==> config.mk <==
export PLATFORM = ihp-sg13g2
export DESIGN_NAME = button_event_decoder_flat
export DESIGN_NICKNAME = d
export VERILOG_FILES = /design/src/rtl/button_event_decoder_pkg.sv /design/src/rtl/button_event_decoder_if.sv /design/src/rtl/button_event_decoder_sync_2ff.sv /design/src/rtl/button_event_decoder.sv /design/src/flat_wrapper.sv
export SDC_FILE = /design/constraint.sdc
export NUM_CORES = 1
export LEC_CHECK = 0
export BUFFER_PORTS_ARGS = -buffer_cell sg13g2_buf_1
export CAP_MARGIN = 20
export CORE_MARGIN = 24
export CORE_UTILIZATION = 54
export CTS_CLUSTER_SIZE = 6
export DETAILED_ROUTE_END_ITERATION = 7
export GPL_TIMING_DRIVEN = 0
export PLACE_DENSITY = 0.81
export SLEW_MARGIN = 20
export SYNTH_ARGS = -nofsm -noshare
export SYNTH_HDL_FRONTEND = slang
export SYNTH_SLANG_ARGS = --single-unit
==> constraint.sdc <==
create_clock -name clock -period 1.1 [get_ports clock]
set_input_delay 0.11 -clock clock [delete_from_list [all_inputs] [get_ports clock]]
set_output_delay 0.11 -clock clock [all_outputs]
set_load 0.01 [all_outputs]
==> src/rtl/button_event_decoder_pkg.sv <==
// Shared definitions for the button event decoder: FSM state encoding,
// 50 MHz default timing constants and a parameter range helper.
package button_event_defs;

    typedef enum logic [1:0] {
        IDLE    = 2'd0,
        PRESSED = 2'd1,
        LONG    = 2'd2
    } state_e;

    localparam int unsigned DEFAULT_CNT_W          = 25;
    localparam int unsigned DEFAULT_LONG_PERIODS   = 25_000_000;
    localparam int unsigned DEFAULT_REPEAT_PERIODS = 5_000_000;

    // True when lo <= p <= 2**w - 1.
    function automatic bit period_ok(input longint unsigned p,
                                     input longint unsigned lo,
                                     input int unsigned w);
        return (p >= lo) && (p < (64'd1 << w));
    endfunction

endpackage

==> src/rtl/button_event_decoder_if.sv <==
// Level input and event pulse outputs of the button event decoder.
interface button_event_decoder_if;

    logic level;
    logic press;
    logic release_pulse;
    logic long_press;
    logic repeat_pulse;
    logic held;

    modport master (
        input  level,
        output press,
        output release_pulse,
        output long_press,
        output repeat_pulse,
        output held
    );

    modport slave (
        output level,
        input  press,
        input  release_pulse,
        input  long_press,
        input  repeat_pulse,
        input  held
    );

endinterface

==> src/rtl/button_event_decoder_sync_2ff.sv <==
// Two-flop synchronizer, 1 bit, asynchronous active-low reset to 0.
module sync_2ff (
    input  logic clk,
    input  logic rst_n,
    input  logic d,
    output logic q
);

    logic meta_d, meta_q;
    logic sync_d, sync_q;

    always_comb begin
        meta_d = d;
        sync_d = meta_q;
    end

    always_ff @(posedge clk or negedge rst_n) begin
        if (!rst_n) begin
            meta_q <= 1'b0;
            sync_q <= 1'b0;
        end else begin
            meta_q <= meta_d;
            sync_q <= sync_d;
        end
    end

    assign q = sync_q;

endmodule

==> src/rtl/button_event_decoder.sv <==
// Turns a debounced button level into one-cycle press/release/long-press/
// auto-repeat pulses. Auto-repeat is built only with BUTTON_EVENT_REPEAT_EN.
module button_event_decoder
    import button_event_defs::*;
#(
    parameter int unsigned CNT_W          = DEFAULT_CNT_W,
    parameter int unsigned LONG_PERIODS   = DEFAULT_LONG_PERIODS,
    parameter int unsigned REPEAT_PERIODS = DEFAULT_REPEAT_PERIODS
) (
    input logic                    clock,
    input logic                    reset_n,
    button_event_decoder_if.master bus
);

    if (!period_ok(LONG_PERIODS, 2, CNT_W)) begin : g_bad_long
        $error("LONG_PERIODS outside 2 .. 2**CNT_W-1");
    end
    if (!period_ok(REPEAT_PERIODS, 1, CNT_W)) begin : g_bad_repeat
        $error("REPEAT_PERIODS outside 1 .. 2**CNT_W-1");
    end

    localparam logic [CNT_W-1:0] LONG_TC = CNT_W'(LONG_PERIODS - 1);

    logic lvl_s;

    sync_2ff u_sync (
        .clk   (clock),
        .rst_n (reset_n),
        .d     (bus.level),
        .q     (lvl_s)
    );

    state_e           state_d, state_q;
    logic [CNT_W-1:0] cnt_d, cnt_q;
    logic             press_d, press_q;
    logic             release_d, release_q;
    logic             long_d, long_q;
    logic             held_d, held_q;
`ifdef BUTTON_EVENT_REPEAT_EN
    localparam logic [CNT_W-1:0] REPEAT_TC = CNT_W'(REPEAT_PERIODS - 1);
    logic             repeat_d, repeat_q;
`endif

    // Release is tested first in every held state so it wins over a
    // coincident long/repeat terminal count.
    always_comb begin
        state_d   = state_q;
        cnt_d     = cnt_q;
        press_d   = 1'b0;
        release_d = 1'b0;
        long_d    = 1'b0;
`ifdef BUTTON_EVENT_REPEAT_EN
        repeat_d  = 1'b0;
`endif
        unique case (state_q)
            IDLE: begin
                if (lvl_s) begin
                    state_d = PRESSED;
                    press_d = 1'b1;
                    cnt_d   = '0;
                end
            end
            PRESSED: begin
                if (!lvl_s) begin
                    state_d   = IDLE;
                    release_d = 1'b1;
                    cnt_d     = '0;
                end else if (cnt_q == LONG_TC) begin
                    state_d = LONG;
                    long_d  = 1'b1;
                    cnt_d   = '0;
                end else begin
                    cnt_d = cnt_q + 1'b1;
                end
            end
            LONG: begin
                if (!lvl_s) begin
                    state_d   = IDLE;
                    release_d = 1'b1;
                    cnt_d     = '0;
                end
`ifdef BUTTON_EVENT_REPEAT_EN
                else if (cnt_q == REPEAT_TC) begin
                    repeat_d = 1'b1;
                    cnt_d    = '0;
                end else begin
                    cnt_d = cnt_q + 1'b1;
                end
`else
                else begin
                    cnt_d = '0;
                end
`endif
            end
            default: begin
                state_d = IDLE;
                cnt_d   = '0;
            end
        endcase
        held_d = (state_d != IDLE);
    end

    always_ff @(posedge clock or negedge reset_n) begin
        if (!reset_n) begin
            state_q   <= IDLE;
            cnt_q     <= '0;
            press_q   <= 1'b0;
            release_q <= 1'b0;
            long_q    <= 1'b0;
            held_q    <= 1'b0;
`ifdef BUTTON_EVENT_REPEAT_EN
            repeat_q  <= 1'b0;
`endif
        end else begin
            state_q   <= state_d;
            cnt_q     <= cnt_d;
            press_q   <= press_d;
            release_q <= release_d;
            long_q    <= long_d;
            held_q    <= held_d;
`ifdef BUTTON_EVENT_REPEAT_EN
            repeat_q  <= repeat_d;
`endif
        end
    end

    assign bus.press         = press_q;
    assign bus.release_pulse = release_q;
    assign bus.long_press    = long_q;
    assign bus.held          = held_q;
`ifdef BUTTON_EVENT_REPEAT_EN
    assign bus.repeat_pulse  = repeat_q;
`else
    assign bus.repeat_pulse  = 1'b0;
`endif

endmodule

==> src/flat_wrapper.sv <==
// flat-port wrapper written by rule: the top's interface ports become plain ports
module button_event_decoder_flat import button_event_defs::*;
#(
    parameter int unsigned CNT_W          = DEFAULT_CNT_W,
    parameter int unsigned LONG_PERIODS   = DEFAULT_LONG_PERIODS,
    parameter int unsigned REPEAT_PERIODS = DEFAULT_REPEAT_PERIODS
)
  (clock, reset_n, bus_level, bus_press, bus_release_pulse, bus_long_press, bus_repeat_pulse, bus_held);
  button_event_decoder_if bus_i ();
  input logic clock;
  input logic reset_n;
  input wire logic [$bits(bus_i.level)-1:0] bus_level;
  output wire logic [$bits(bus_i.press)-1:0] bus_press;
  output wire logic [$bits(bus_i.release_pulse)-1:0] bus_release_pulse;
  output wire logic [$bits(bus_i.long_press)-1:0] bus_long_press;
  output wire logic [$bits(bus_i.repeat_pulse)-1:0] bus_repeat_pulse;
  output wire logic [$bits(bus_i.held)-1:0] bus_held;
  assign bus_i.level = bus_level;
  assign bus_press = bus_i.press;
  assign bus_release_pulse = bus_i.release_pulse;
  assign bus_long_press = bus_i.long_press;
  assign bus_repeat_pulse = bus_i.repeat_pulse;
  assign bus_held = bus_i.held;
  button_event_decoder #(.CNT_W(CNT_W), .LONG_PERIODS(LONG_PERIODS), .REPEAT_PERIODS(REPEAT_PERIODS)) u_core (.clock(clock), .reset_n(reset_n), .bus(bus_i));
endmodule
==> ihp-sg13g2_excerpts/config.mk <==
# Some lines of ihp-sg13g2/config.mk
# A value set with ?= is a default, which the design's own settings replace.
export DONT_USE_CELLS += \
sg13g2_lgcp_1 \
sg13g2_sighold \
sg13g2_slgcp_1 \
sg13g2_dfrbp_2
export CORE_MARGIN ?= 17.5
export PLACE_DENSITY ?= 0.65
export MIN_ROUTING_LAYER    ?= Metal2
export MAX_ROUTING_LAYER    ?= Metal5
==> ihp-sg13g2_excerpts/tech.lef <==
# Some lines of ihp-sg13g2/lef/sg13g2_tech.lef
LAYER Metal2
  TYPE ROUTING ;
  DIRECTION VERTICAL ;
  PITCH 0.48 ;
  WIDTH 0.20 ;
END Metal2
LAYER Metal3
  TYPE ROUTING ;
  DIRECTION HORIZONTAL ;
  PITCH 0.42 ;
  WIDTH 0.20 ;
END Metal3
LAYER Metal4
  TYPE ROUTING ;
  DIRECTION VERTICAL ;
  PITCH 0.48 ;
  WIDTH 0.20 ;
END Metal4
LAYER Metal5
  TYPE ROUTING ;
  DIRECTION HORIZONTAL ;
  PITCH 0.42 ;
  WIDTH 0.20 ;
END Metal5
# Some lines of ihp-sg13g2/lef/sg13g2_stdcell.lef
SITE CoreSite
  CLASS CORE ;
  SIZE 0.48 BY 3.78 ;
END CoreSite
==> ihp-sg13g2_excerpts/setRC.tcl <==
# Some lines of ihp-sg13g2/setRC.tcl
# Resistance in kohm and capacitance in pF, per um of wire. Final timing uses extracted values instead.
set_layer_rc -layer Metal2 -resistance 2.53519E-03 -capacitance 1.69121E-04
set_layer_rc -layer Metal3 -resistance 1.54329E-03 -capacitance 1.82832E-04
set_layer_rc -layer Metal4 -resistance 6.31424E-04 -capacitance 1.66454E-04
set_layer_rc -layer Metal5 -resistance 6.84051E-04 -capacitance 8.57431E-05
set_wire_rc -signal -resistance 2.07259E-03 -capacitance 1.73072E-04
set_wire_rc -clock -resistance 2.48603E-03 -capacitance 1.44812E-04
==> ihp-sg13g2_excerpts/cells.lib <==
/* Parts of the Liberty data used for synthesis and timing (excerpt, values as in the source). It
   holds, for a selection of cell families, the type with the most instances after synthesis of run
   1. Some cells of the worst setup path after synthesis of run 1 are included. Some of that path's
   arcs have their delay table, in full. Where several tables fit an arc's edges, the slowest sets
   its delay; tables that set no delay on this path are left out. Further tables are examples, with
   their first few index points only. Everything else is left out. */
/* ihp-sg13g2/lib/sg13g2_stdcell_typ_1p20V_25C.lib */
library (sg13g2_stdcell_typ_1p20V_25C) {
  delay_model : table_lookup;
  capacitive_load_unit (1,pf);
  leakage_power_unit : "1pW";
  time_unit : "1ns";
  voltage_unit : "1V";
  nom_temperature : 25;
  nom_voltage : 1.2;
  operating_conditions (sg13g2_stdcell_typ_1p20V_25C) {
    process : 1;
    temperature : 25;
    voltage : 1.2;
  }
  lu_table_template (TIMING_DELAY_7x7ds1) {
    variable_1 : input_net_transition;
    variable_2 : total_output_net_capacitance;
  }
  power_lut_template (passive_POWER_7x1ds1) {
    variable_1 : input_transition_time;
  }
  cell (sg13g2_a22oi_1) {
    area : 10.8486;
    pin (Y) {
      direction : "output";
      function : "!((A1*A2)+(B1*B2))";
      timing () {
        related_pin : "A2";
        timing_sense : negative_unate;
        timing_type : combinational;
        when : "(A1 * B1)";
        cell_rise (TIMING_DELAY_7x7ds1) {
          index_1 ("0.0186, 0.0966, 0.174, 0.3294, 0.6408, 1.263, 2.5074");
          index_2 ("0.001, 0.0234, 0.039, 0.0648, 0.108, 0.18, 0.3");
          values ( \
            "0.0613914, 0.19217, 0.281642, 0.430346, 0.678371, 1.09188, 1.78201", \
            "0.0914372, 0.225951, 0.315976, 0.46448, 0.713476, 1.12657, 1.81727", \
            "0.110246, 0.254308, 0.345001, 0.493732, 0.742196, 1.15669, 1.84546", \
            "0.135567, 0.304329, 0.400462, 0.552075, 0.801306, 1.21529, 1.90483", \
            "0.166234, 0.383976, 0.495571, 0.660718, 0.918833, 1.33579, 2.02576", \
            "0.19977, 0.497113, 0.636707, 0.833165, 1.12242, 1.56313, 2.26241", \
            "0.24372, 0.647254, 0.836079, 1.09066, 1.4424, 1.95054, 2.70573" \
          );
        }
      }
    }
    pin (A1) {
      direction : "input";
      capacitance : 0.00310361;
    }
    pin (A2) {
      direction : "input";
      capacitance : 0.00309569;
    }
    pin (B1) {
      direction : "input";
      capacitance : 0.00303787;
    }
    pin (B2) {
      direction : "input";
      capacitance : 0.00301539;
    }
  }
  cell (sg13g2_buf_2) {
    area : 9.072;
    pin (X) {
      direction : "output";
      function : "A";
      timing () {
        related_pin : "A";
        timing_sense : positive_unate;
        timing_type : combinational;
        cell_rise (TIMING_DELAY_7x7ds1) {
          index_1 ("0.0186, 0.0966, 0.174, 0.3294, 0.6408, 1.263, 2.5074");
          index_2 ("0.001, 0.0468, 0.078, 0.1296, 0.216, 0.36, 0.6");
          values ( \
            "0.0560683, 0.126202, 0.169967, 0.241918, 0.362315, 0.562233, 0.895548", \
            "0.0935084, 0.164723, 0.20844, 0.280341, 0.400506, 0.601202, 0.934418", \
            "0.117733, 0.190429, 0.234213, 0.306203, 0.42641, 0.626761, 0.960431", \
            "0.152792, 0.229717, 0.272788, 0.344359, 0.46425, 0.664215, 0.997503", \
            "0.200937, 0.287749, 0.330368, 0.401223, 0.520785, 0.719891, 1.05289", \
            "0.26609, 0.368462, 0.411913, 0.48229, 0.601108, 0.800279, 1.13212", \
            "0.354724, 0.48041, 0.528316, 0.600564, 0.719995, 0.917843, 1.24889" \
          );
        }
      }
    }
    pin (A) {
      direction : "input";
      capacitance : 0.00261926;
    }
  }
  cell (sg13g2_dfrbpq_1) {
    area : 48.9888;
    cell_leakage_power : 510.516;
    pin (Q) {
      direction : "output";
      function : "IQ";
    }
    pin (CLK) {
      direction : "input";
      capacitance : 0.00276968;
      internal_power () {
        rise_power (passive_POWER_7x1ds1) {
          index_1 ("0.0186, 0.0966");
          values ( \
            "0.0110468, 0.0106605" \
          );
        }
      }
    }
    pin (D) {
      direction : "input";
      capacitance : 0.00141962;
    }
    pin (RESET_B) {
      direction : "input";
      capacitance : 0.00508666;
    }
    ff (IQ,IQN) {
      clear : "RESET_B'";
      clocked_on : "CLK";
      next_state : "D";
    }
  }
  cell (sg13g2_inv_1) {
    area : 5.4432;
    cell_leakage_power : 63.0032;
    pin (Y) {
      direction : "output";
      function : "!(A)";
    }
    pin (A) {
      direction : "input";
      capacitance : 0.00286745;
    }
  }
  cell (sg13g2_nand3_1) {
    area : 9.072;
    cell_leakage_power : 87.1848;
    pin (Y) {
      direction : "output";
      function : "!(A*B*C)";
    }
    pin (A) {
      direction : "input";
      capacitance : 0.00287977;
    }
    pin (B) {
      direction : "input";
      capacitance : 0.00300949;
    }
    pin (C) {
      direction : "input";
      capacitance : 0.00297917;
    }
  }
  cell (sg13g2_nor2_1) {
    area : 7.2576;
    cell_leakage_power : 82.9235;
    pin (Y) {
      direction : "output";
      function : "!(A+B)";
    }
    pin (A) {
      direction : "input";
      capacitance : 0.00304068;
    }
    pin (B) {
      direction : "input";
      capacitance : 0.00291906;
    }
  }
  cell (sg13g2_nor3_2) {
    area : 16.3296;
    pin (Y) {
      direction : "output";
      function : "!(A+B+C)";
      timing () {
        related_pin : "A";
        timing_sense : negative_unate;
        timing_type : combinational;
        cell_rise (TIMING_DELAY_7x7ds1) {
          index_1 ("0.0186, 0.0966, 0.174, 0.3294, 0.6408, 1.263, 2.5074");
          index_2 ("0.001, 0.0468, 0.078, 0.1296, 0.216, 0.36, 0.6");
          values ( \
            "0.0698204, 0.274513, 0.411829, 0.638429, 1.01783, 1.65016, 2.70379", \
            "0.0948904, 0.301871, 0.439684, 0.66699, 1.04692, 1.67923, 2.73304", \
            "0.109775, 0.323608, 0.461461, 0.688967, 1.06903, 1.70201, 2.75691", \
            "0.128533, 0.362803, 0.502901, 0.731004, 1.11134, 1.74478, 2.79978", \
            "0.149125, 0.428172, 0.57874, 0.814054, 1.19694, 1.83053, 2.88534", \
            "0.168562, 0.527175, 0.698296, 0.957682, 1.35908, 2.00138, 3.05584", \
            "0.199321, 0.666973, 0.881741, 1.18385, 1.63132, 2.31513, 3.39595" \
          );
        }
      }
    }
    pin (A) {
      direction : "input";
      capacitance : 0.00575969;
    }
    pin (B) {
      direction : "input";
      capacitance : 0.0057518;
    }
    pin (C) {
      direction : "input";
      capacitance : 0.00557185;
    }
  }
  cell (sg13g2_o21ai_1) {
    area : 9.072;
    cell_leakage_power : 126.64;
    pin (Y) {
      direction : "output";
      function : "!((A1+A2)*B1)";
    }
    pin (A1) {
      direction : "input";
      capacitance : 0.00337155;
    }
    pin (A2) {
      direction : "input";
      capacitance : 0.0033406;
    }
    pin (B1) {
      direction : "input";
      capacitance : 0.00320963;
    }
  }
}
== Yosys cells after proc, flatten, opt, wreduce, memory -nomap -nowiden ==
Index checks and enable logic that the tools add are counted.
Widths: inputs -> output; s select.
Storage, ports and cells
  register bits after elaboration: 33
  input bits: 3
  word-level logic and storage cells: 32
Operators by class
  add/sub/neg operators: 1
  equality and inequality tests: 4
  mux-type cells: 16
  reductions and logical operators: 3
Operator list (count)
  $mux 25: 3
  $pmux 25 s2: 1
  $add 25x1->25 const B: 1
  $eq 25x25->1 const B: 1
  $mux 2: 4
  $mux 1: 7
  $pmux 2 s3: 1
  $eq 2x1->1 const B: 1
  $eq 2x2->1 const B: 1
  $logic_not 2->1: 1
  $ne 2x2->1 const B: 1
  $reduce_bool 2->1: 1
  $reduce_or 2->1: 1

== Longest topological paths before layout ==
Gate-level depths: netlist of run 1.
  word-level depth: 5
  depth in mapped cells: 7

== By module ==
From an unflattened synthesis of run 1, not the netlist that was laid out.
Unflattened totals
  cells, all modules: 211
  area total of the unflattened synthesis: 3290.8 um2
Modules (own cells, without submodules)
  button_event_decoder: times used 1, cells an instance 209, area an instance 3192.9 um2, sequential area each 1518.7 um2
  sync_2ff: times used 1, cells an instance 2, area an instance 98.0 um2, sequential area each 98.0 um2

== Worst setup path after synthesis of run 1 ==
OpenSTA, ideal clock, no wires.
  path type: register to register
  start: reg u_core.cnt_q[1]
  end: reg u_core.cnt_q[24]
  library setup time: 0.127 ns
  data arrival time: 1.011 ns
  data required time: 0.973 ns
  slack: -0.038 ns
  cell stages (with the launch flop): 7
  cell sequence: dfrbpq_1 -> nand4_1 -> nor3_2 -> buf_2 -> and3_1 -> nand4_1 -> a22oi_1
On the way
  word-level cells in the longest chain between the ends: 4
RTL lines
  start, declared: line button_event_decoder.sv:34  | logic [CNT_W-1:0] cnt_d, cnt_q;
  start signal, assigned: line button_event_decoder.sv:116  | cnt_q <= cnt_d;
  $add 25x1->25 / $eq 25x25->1 (equally long branches): line button_event_decoder.sv:73, button_event_decoder.sv:68
  $mux 25 (*): line button_event_decoder.sv:68  | end else if (cnt_q == LONG_TC) begin
  $mux 25 (*): line button_event_decoder.sv:64  | if (!lvl_s) begin
  $pmux 25 s2 (*): line button_event_decoder.sv:55  | unique case (state_q)
Every way passes the cells marked *; elsewhere a longest branch is shown, timed or not.
A chain may end at the register's enable or synchronous reset.

== Worst setup path in the final report of run 1 ==
  start: reg u_core.cnt_q[9]
  end: reg u_core.cnt_q[24]
Same word-level chain as after synthesis.

== Use of the excerpt's cells after synthesis of run 1 ==
Instances and area
  dfrbpq_1: count 33, total area 1616.6 um2
  nand3_1: count 20, total area 181.4 um2
  nor2_1: count 20, total area 145.2 um2
  o21ai_1: count 17, total area 154.2 um2
  inv_1: count 16, total area 87.1 um2
  a22oi_1: count 10, total area 108.5 um2
  buf_2: count 5, total area 45.4 um2
  nor3_2: count 1, total area 16.3 um2
  other types (16): count 91, total area 894.5 um2
  total: count 213, total area 3249.2 um2

== Cell delays on the worst setup path before layout of run 1 ==
OpenSTA, ideal clock, no wires.
Start of the path
  path type: register to register
  launch clock arrival: 0.0000 ns
Arc by arc
  dfrbpq_1: timing arc CLK -> Q, edge in and out rise -> rise, input slew 0.0000 ns, load 0.0217 pF, arc delay 0.2076 ns
  nand4_1: timing arc B -> Y, edge in and out rise -> fall, input slew 0.0967 ns, load 0.0150 pF, arc delay 0.2120 ns
  nor3_2: timing arc A -> Y, edge in and out fall -> rise, input slew 0.2015 ns, load 0.0050 pF, arc delay 0.1319 ns
  buf_2: timing arc A -> X, edge in and out rise -> rise, input slew 0.0850 ns, load 0.0284 pF, arc delay 0.1305 ns
  and3_1: timing arc C -> X, edge in and out rise -> rise, input slew 0.0698 ns, load 0.0031 pF, arc delay 0.1292 ns
  nand4_1: timing arc D -> Y, edge in and out rise -> fall, input slew 0.0333 ns, load 0.0030 pF, arc delay 0.1041 ns
  a22oi_1: timing arc A2 -> Y, edge in and out fall -> rise, input slew 0.1024 ns, load 0.0014 pF, arc delay 0.0953 ns
End of the path
  data arrival time: 1.0105 ns
  data required time: 0.9727 ns
  slack: -0.0378 ns

==> summary.txt, run 1 <==
status -> complete, but fails checks
failing checks -> negative setup slack
setup ws final -> -143 ps
remaining antenna violation count after routing -> 0
Worst VDD drop -> 5300 uV
Iteration-0 DRC Markers -> 260
Root Driver -> buf_4
Placer Congestion -> 0.478
Clk Latency, worst-skew pair -> 220 ps
Worst Hold Slack -> 198 ps
final setup violation count -> 22
period utilisation layout -> 1.13
# clock sinks -> 33
CTS clk-pin slew, worst paths -> 40 ps
reg2reg end -> u_core.cnt_q[24]$_DFFE_PN0P_
pins over their fanout limit -> 0
Post-synth top flop -> dfrbpq_1
DP HPWL -> 4.21 mm
Mean Syn Cell Area -> 15.3 sq um
max-cap check violation count -> 0
synthesized area -> 3250 sq um
cell with the most instances after synthesis -> dfrbpq_1
Setup crit end -> u_core.cnt_q[24]$_DFFE_PN0P_
WL Metal3 -> 3.42 mm
P&R area growth vs syn -> 34.1%
CTS buffer count -> 9
CP Class -> flop to flop
Setup crit start -> u_core.cnt_q[9]$_DFFE_PN0P_
Rel. slew slack -> 0.898
initial core utilization -> 0.585
total wire length -> 8.85 mm
full die area -> 15800 sq um
largest net degree at the start of global routing -> 9
Slew @ Worst Pin -> 255 ps
CP max FO -> 3
# rows -> 19
minimum clock period -> 1240 ps
Yosys reg bits -> 33
critical path data arrival time -> 1340 ps
Pleak -> 0.112 uW
cell area after layout -> 4360 sq um
Nets -> 300
Max Fclk -> 804 MHz
share of cells above drive strength 1 -> 0.255
Synth area leader -> dfrbpq_1
slowest stage cell on the critical path -> dfrbpq_2
Synth area leaders -> dfrbpq_1, nand4_1, nand3_1
worst hold path class -> flop to flop
initial antenna violation count -> 0
dpl ws -> -309 ps
CTS tree -> done
Post-Route Skew -> 6.90 ps
PD cells -> 584 nW/um^2
Routed wire per std cell -> 29.3 um
global-route wire length before repair -> 11.8 mm
FILL cells -> 199
CP top delay family -> simple AND/OR/NAND/NOR gates
DR vias/cell -> 7.25
# port buffers -> 6
critical path endpoint category -> flop
RSZ-0062 raised after global routing -> yes
endpoints failing hold -> 0
vias in the first global route -> 1873
number of detailed-route iterations in the first pass -> 4
Metal2 WL -> 4.03 mm
All-Layer GR Usage -> 0.0661
Metal4 wire length -> 1.30 mm
dpl cell area -> 3450 sq um
Die Y -> 126 um
Overflow after GRT -> 0
number of cells on the critical path -> 7
Synth cell types -> 24
Gate Count Post-Synth -> 213
Ant. Diodes -> 0
I/O Pins -> 8
Critical R2R Launch -> u_core.cnt_q[9]$_DFFE_PN0P_
YS warnings -> 1
Clock Tree Buf Depth -> 2
DRC Markers -> 0
via count -> 2189
# H-tree levels -> 3
reg2reg setup slack -> -140 ps
Worst Path Required -> 1190 ps
Buf/Inv on CP -> 2
TAP cells -> 0
core area -> 5550 sq um
die width -> 126 um
critical-path cell list -> nand4_1, nor3_2, buf_2, buf_2, and3_1, nand4_1, a22oi_1
area share of the largest cell type after synthesis -> 0.498
R2R depth -> 7
synth cell count leaders -> dfrbpq_1, nand3_1, nor2_1
Syn Nets -> 216
Slew Limit Fails -> 0
post-synthesis sequential area ratio -> 0.498
Final TNS setup -> -1910 ps
max incr delay on CP -> 200 ps
Startpoint Class -> flop
==> worst min-delay path by stage <==
stage	startpoint	to	slack [ps]	cells after the start
floorplan	bus_level	u_core.u_sync.meta_q$_DFF_PN0_	140	0
global placement	u_core.u_sync.meta_q$_DFF_PN0_	u_core.u_sync.q$_DFF_PN0_	180	0
detailed placement	u_core.u_sync.meta_q$_DFF_PN0_	u_core.u_sync.q$_DFF_PN0_	190	0
CTS	u_core.u_sync.meta_q$_DFF_PN0_	u_core.u_sync.q$_DFF_PN0_	200	0
global route	u_core.u_sync.meta_q$_DFF_PN0_	u_core.u_sync.q$_DFF_PN0_	200	0
finish	u_core.u_sync.meta_q$_DFF_PN0_	u_core.u_sync.q$_DFF_PN0_	200	0
==> cell families (layout without fill, tap and decap cells) <==
logic type             Yosys count  in the layout  share of synthesized area
AO/OA/AOI/OAI                   41             41                      0.121
XOR/XNOR                         1              1                    0.00447
buffers and inverters           30            119                     0.0609
flip-flops                      33             33                      0.498
other                            1              1                    0.00223
AND/OR/NAND/NOR                107            107                      0.314
==> registers in the layout, indices dropped and copies added (netlist names) <==
register                  count
u_core.bus.held               1
u_core.bus.long_press         1
u_core.bus.press              1
u_core.bus.release_pulse      1
u_core.cnt_q                 25
u_core.state_q                2
u_core.u_sync.meta_q          1
u_core.u_sync.q               1
==> per-stage QoR <==
step / power [uW] / std cells / util
global placement: 1810 / 219 / 0.600
floorplan: 1760 / 213 / -
detailed placement: 1830 / 236 / 0.622
finish: 2550 / 302 / 0.785
global route: 2630 / 302 / 0.785
CTS: 2490 / 282 / 0.743
==> metal layers <==
| metal | global-route usage | up-vias | part of all wire |
|---|---|---|---|
| Metal5 | 0 | - | 0.011 |
| Metal4 | 0.00441 | 12 | 0.15 |
| Metal3 | 0.0955 | 193 | 0.39 |
| Metal2 | 0.174 | 1026 | 0.46 |
| Metal1 | - | 958 | - |
==> cell type report <==
| class | count | area (sq um) | area share |
|---|---|---|---|
| Inverter | 16 | 88.9 | 0.0204 |
| Timing Repair Buffer | 73 | 753 | 0.173 |
| Multi-Input combinational cell | 149 | 1510 | 0.346 |
| Tie cell | 1 | 7.26 | 0.00167 |
| Clock buffer | 9 | 131 | 0.0300 |
| Buffer | 14 | 183 | 0.0420 |
| Clock inverter | 7 | 38.1 | 0.00874 |
| Sequential cell | 33 | 1650 | 0.379 |
==> what timing repair did <==
action | 4_1_cts | 5_1_grt
pin swaps | 26 | 19
setup endpoints to repair | 27 | 26
endpoints found under the hold margin | 1 | 0
cloned | 0 | 0
hold buffers | 1 | 0
gates resized for setup | 47 | 31
setup buffers | 31 | 20
==> layout by cell type, fill, tap and decap left out <==
cell type / instances
inv_1: 22
a21oi_2: 2
nand3b_1: 4
buf_2: 15
nor4_2: 2
buf_16: 2
and4_1: 5
nand3_1: 20
and3_2: 1
dfrbpq_1: 14
and2_1: 6
nand2_1: 12
nor3_1: 1
and3_1: 5
nand2b_1: 1
nand4_1: 18
and2_2: 2
buf_4: 13
o21ai_1: 17
a21o_1: 1
nand2b_2: 1
tielo: 1
dfrbpq_2: 19
dlygate4sd3_1: 1
nor2_2: 4
nor4_1: 1
nand2_2: 1
nor2b_2: 1
a22oi_1: 10
or2_1: 3
buf_8: 10
nor2_1: 16
nor3_2: 3
xnor2_1: 1
inv_2: 1
a21oi_1: 11
buf_1: 55
==> report_power, final <==
part	total, uW	internal (uW)	switching [uW]
Sequential	1670	1650	16.8
Clock	649	319	330
Combinational	226	85.6	141
Total	2550	2060	488
(Power assumes the default switching activity.)
==> run 2, diff against run 1 <==
--- a/config.mk
+++ b/config.mk
@@ -8,11 +8,11 @@
 export BUFFER_PORTS_ARGS = -buffer_cell sg13g2_buf_1
 export CAP_MARGIN = 20
 export CORE_MARGIN = 24
-export CORE_UTILIZATION = 54
+export CORE_UTILIZATION = 60
 export CTS_CLUSTER_SIZE = 6
 export DETAILED_ROUTE_END_ITERATION = 7
 export GPL_TIMING_DRIVEN = 0
-export PLACE_DENSITY = 0.81
+export PLACE_DENSITY = 0.85
 export SLEW_MARGIN = 20
 export SYNTH_ARGS = -nofsm -noshare
 export SYNTH_HDL_FRONTEND = slang
==> constraint.sdc (replaced) <==
create_clock -name clock -period 1.3 [get_ports clock]
set_input_delay 0.13 -clock clock [delete_from_list [all_inputs] [get_ports clock]]
set_output_delay 0.13 -clock clock [all_outputs]
set_load 0.01 [all_outputs]
==> summary.txt, run 2 (synthesized netlist as in run 1, its figures left out) <==
Critical R2R Launch -> u_core.cnt_q[7]$_DFFE_PN0P_
I/O Pins -> 8
share of cells above drive strength 1 -> 0.144
max incr delay on CP -> 220 ps
vias in the first global route -> 1711
Root Driver -> buf_4
Post-Route Skew -> 5.82 ps
Worst Path Required -> 1390 ps
Final TNS setup -> 0 ps
Multi-input gate area -> 1480 sq um
register bank with the most flops -> u_core.cnt_q
Startpoint Class -> flop
setup ws final -> 37.4 ps
commonest non-fill, non-tap cells in the layout -> buf_1, dfrbpq_1, inv_1
FILL cells -> 205
Die Y -> 122 um
Overflow after GRT -> 0
DP HPWL -> 4.71 mm
DRC Markers -> 0
Worst VDD drop -> 5170 uV
Placer Congestion -> 0.458
Max Fclk -> 792 MHz
Clk Latency, worst-skew pair -> 220 ps
largest net degree at the start of global routing -> 9
global-route wire length before repair -> 10.7 mm
endpoints failing hold -> 0
# port buffers -> 6
Metal2 WL -> 3.33 mm
# H-tree levels -> 3
Slew @ Worst Pin -> 294 ps
R2R depth -> 7
RSZ-0062 raised after global routing -> yes
DR vias/cell -> 7.13
Largest regs -> u_core.cnt_q (25), u_core.state_q (2)
Most common cell on crit path -> nand4_1
CTS buffer count -> 9
All-Layer GR Usage -> 0.0663
Nets -> 268
TAP cells -> 0
Largest register FFs -> 25
final setup violation count -> 0
FF/Latch Area -> 1630 sq um
critical-path cell list -> nand4_1, nor3_2, buf_2, buf_8, and3_1, nand4_1, a22oi_1
# clock sinks -> 33
WL Metal3 -> 2.76 mm
PD cells -> 539 nW/um^2
Ant. Diodes -> 0
period utilisation layout -> 0.971
number of detailed-route iterations in the first pass -> 5
cell total after placement -> 235
slowest stage cell on the critical path -> dfrbpq_2
Routed wire per std cell -> 26.2 um
critical path endpoint category -> flop
CP Class -> flop to flop
pins over their fanout limit -> 0
remaining antenna violation count after routing -> 0
die width -> 122 um
Clock Tree Buf Depth -> 2
total wire length -> 7.09 mm
reg2reg end -> u_core.cnt_q[24]$_DFFE_PN0P_
Metal4 wire length -> 928 um
minimum clock period -> 1260 ps
dpl ws -> -152 ps
reg2reg setup slack -> 40 ps
initial antenna violation count -> 0
critical path data arrival time -> 1350 ps
status -> finished clean
CP max FO -> 8
full die area -> 14800 sq um
max-cap check violation count -> 0
CTS clk-pin slew, worst paths -> 40 ps
initial core utilization -> 0.650
via count -> 1925
total power -> 2080 uW
CTS tree -> done
P&R area growth vs syn -> 18.6%
Pleak -> 0.0947 uW
worst hold path class -> primary input to async pin
# rows -> 18
commonest non-fill, non-tap cell in the layout -> buf_1
Rel. slew slack -> 0.883
core area -> 5000 sq um
non-filler cells, final -> 270
Iteration-0 DRC Markers -> 187
Slew Limit Fails -> 0
## run 2: changes by cell type in the layout (fill, tap and decap cells not counted), moves of 3 or more
| cell | change |
|---|---|
| buf_1 | -14 |
| buf_2 | -8 |
| buf_8 | -8 |
| dfrbpq_1 | +10 |
| dfrbpq_2 | -10 |
| nor2_1 | +3 |
| nor2_2 | -3 |
## run 2: report_power, final
| part | switching, uW | internal (uW) | total [uW] |
|---|---|---|---|
| registers | 13.2 | 1400 | 1410 |
| clock network | 254 | 269 | 524 |
| logic | 95.6 | 47.4 | 143 |
## run 2: critical path, delay by kind of cell, from the launching register on
family / cells / cell delay [ps]
simple gates: 4 / 580
compound gates: 1 / 110
flops: 1 / 220
buf+inv: 2 / 210
## run 2: worst max-delay path by stage
stage | startpoint | to | slack [ps] | cells past startpoint
3_5_place_dp | u_core.cnt_q[1]$_DFFE_PN0P_ | u_core.cnt_q[24]$_DFFE_PN0P_ | -150 | 7
3_3_place_gp | u_core.cnt_q[1]$_DFFE_PN0P_ | u_core.cnt_q[14]$_DFFE_PN0P_ | -50 | 5
6_report | u_core.cnt_q[7]$_DFFE_PN0P_ | u_core.cnt_q[24]$_DFFE_PN0P_ | 40 | 7
2_1_floorplan | u_core.cnt_q[1]$_DFFE_PN0P_ | u_core.cnt_q[24]$_DFFE_PN0P_ | 160 | 6
5_1_grt | u_core.cnt_q[10]$_DFFE_PN0P_ | u_core.cnt_q[13]$_DFFE_PN0P_ | -50 | 7
4_1_cts | u_core.cnt_q[3]$_DFFE_PN0P_ | u_core.cnt_q[14]$_DFFE_PN0P_ | 2 | 8
## run 2: layout make-up
| class | count | area share |
|---|---|---|
| Inverter | 16 | 0.0226 |
| Tie cell | 1 | 0.00188 |
| Clock inverter | 7 | 0.00988 |
| Multi-Input combinational cell | 149 | 0.383 |
| Clock buffer | 9 | 0.0339 |
| Sequential cell | 33 | 0.424 |
| Timing Repair Buffer | 42 | 0.0969 |
| Buffer | 13 | 0.0282 |
## run 2: timing repair
action	4_1_cts	5_1_grt
setup endpoints to repair	23	23
endpoints found under the hold margin	1	0
hold buffers	1	0
resized for setup	14	18
setup buffers	5	15
pin swaps	3	12
## run 2: layer usage
metal / GRT usage / share of wire / up-vias
Metal1: - / - / 893
Metal2: 0.183 / 0.47 / 857
Metal3: 0.0903 / 0.39 / 169
Metal4: 0.00323 / 0.13 / 6
Metal5: 0 / 0.0089 / -
## run 2: through the flow
step / area [sq um] / utilization / hold WS [ps]
after floorplan: 3250 / - / 162
after global placement: 3290 / 0.659 / 184
after detailed placement: 3410 / 0.682 / 184
after CTS: 3670 / 0.735 / 115
after global routing: 3860 / 0.772 / 109
final: 3860 / 0.772 / 126
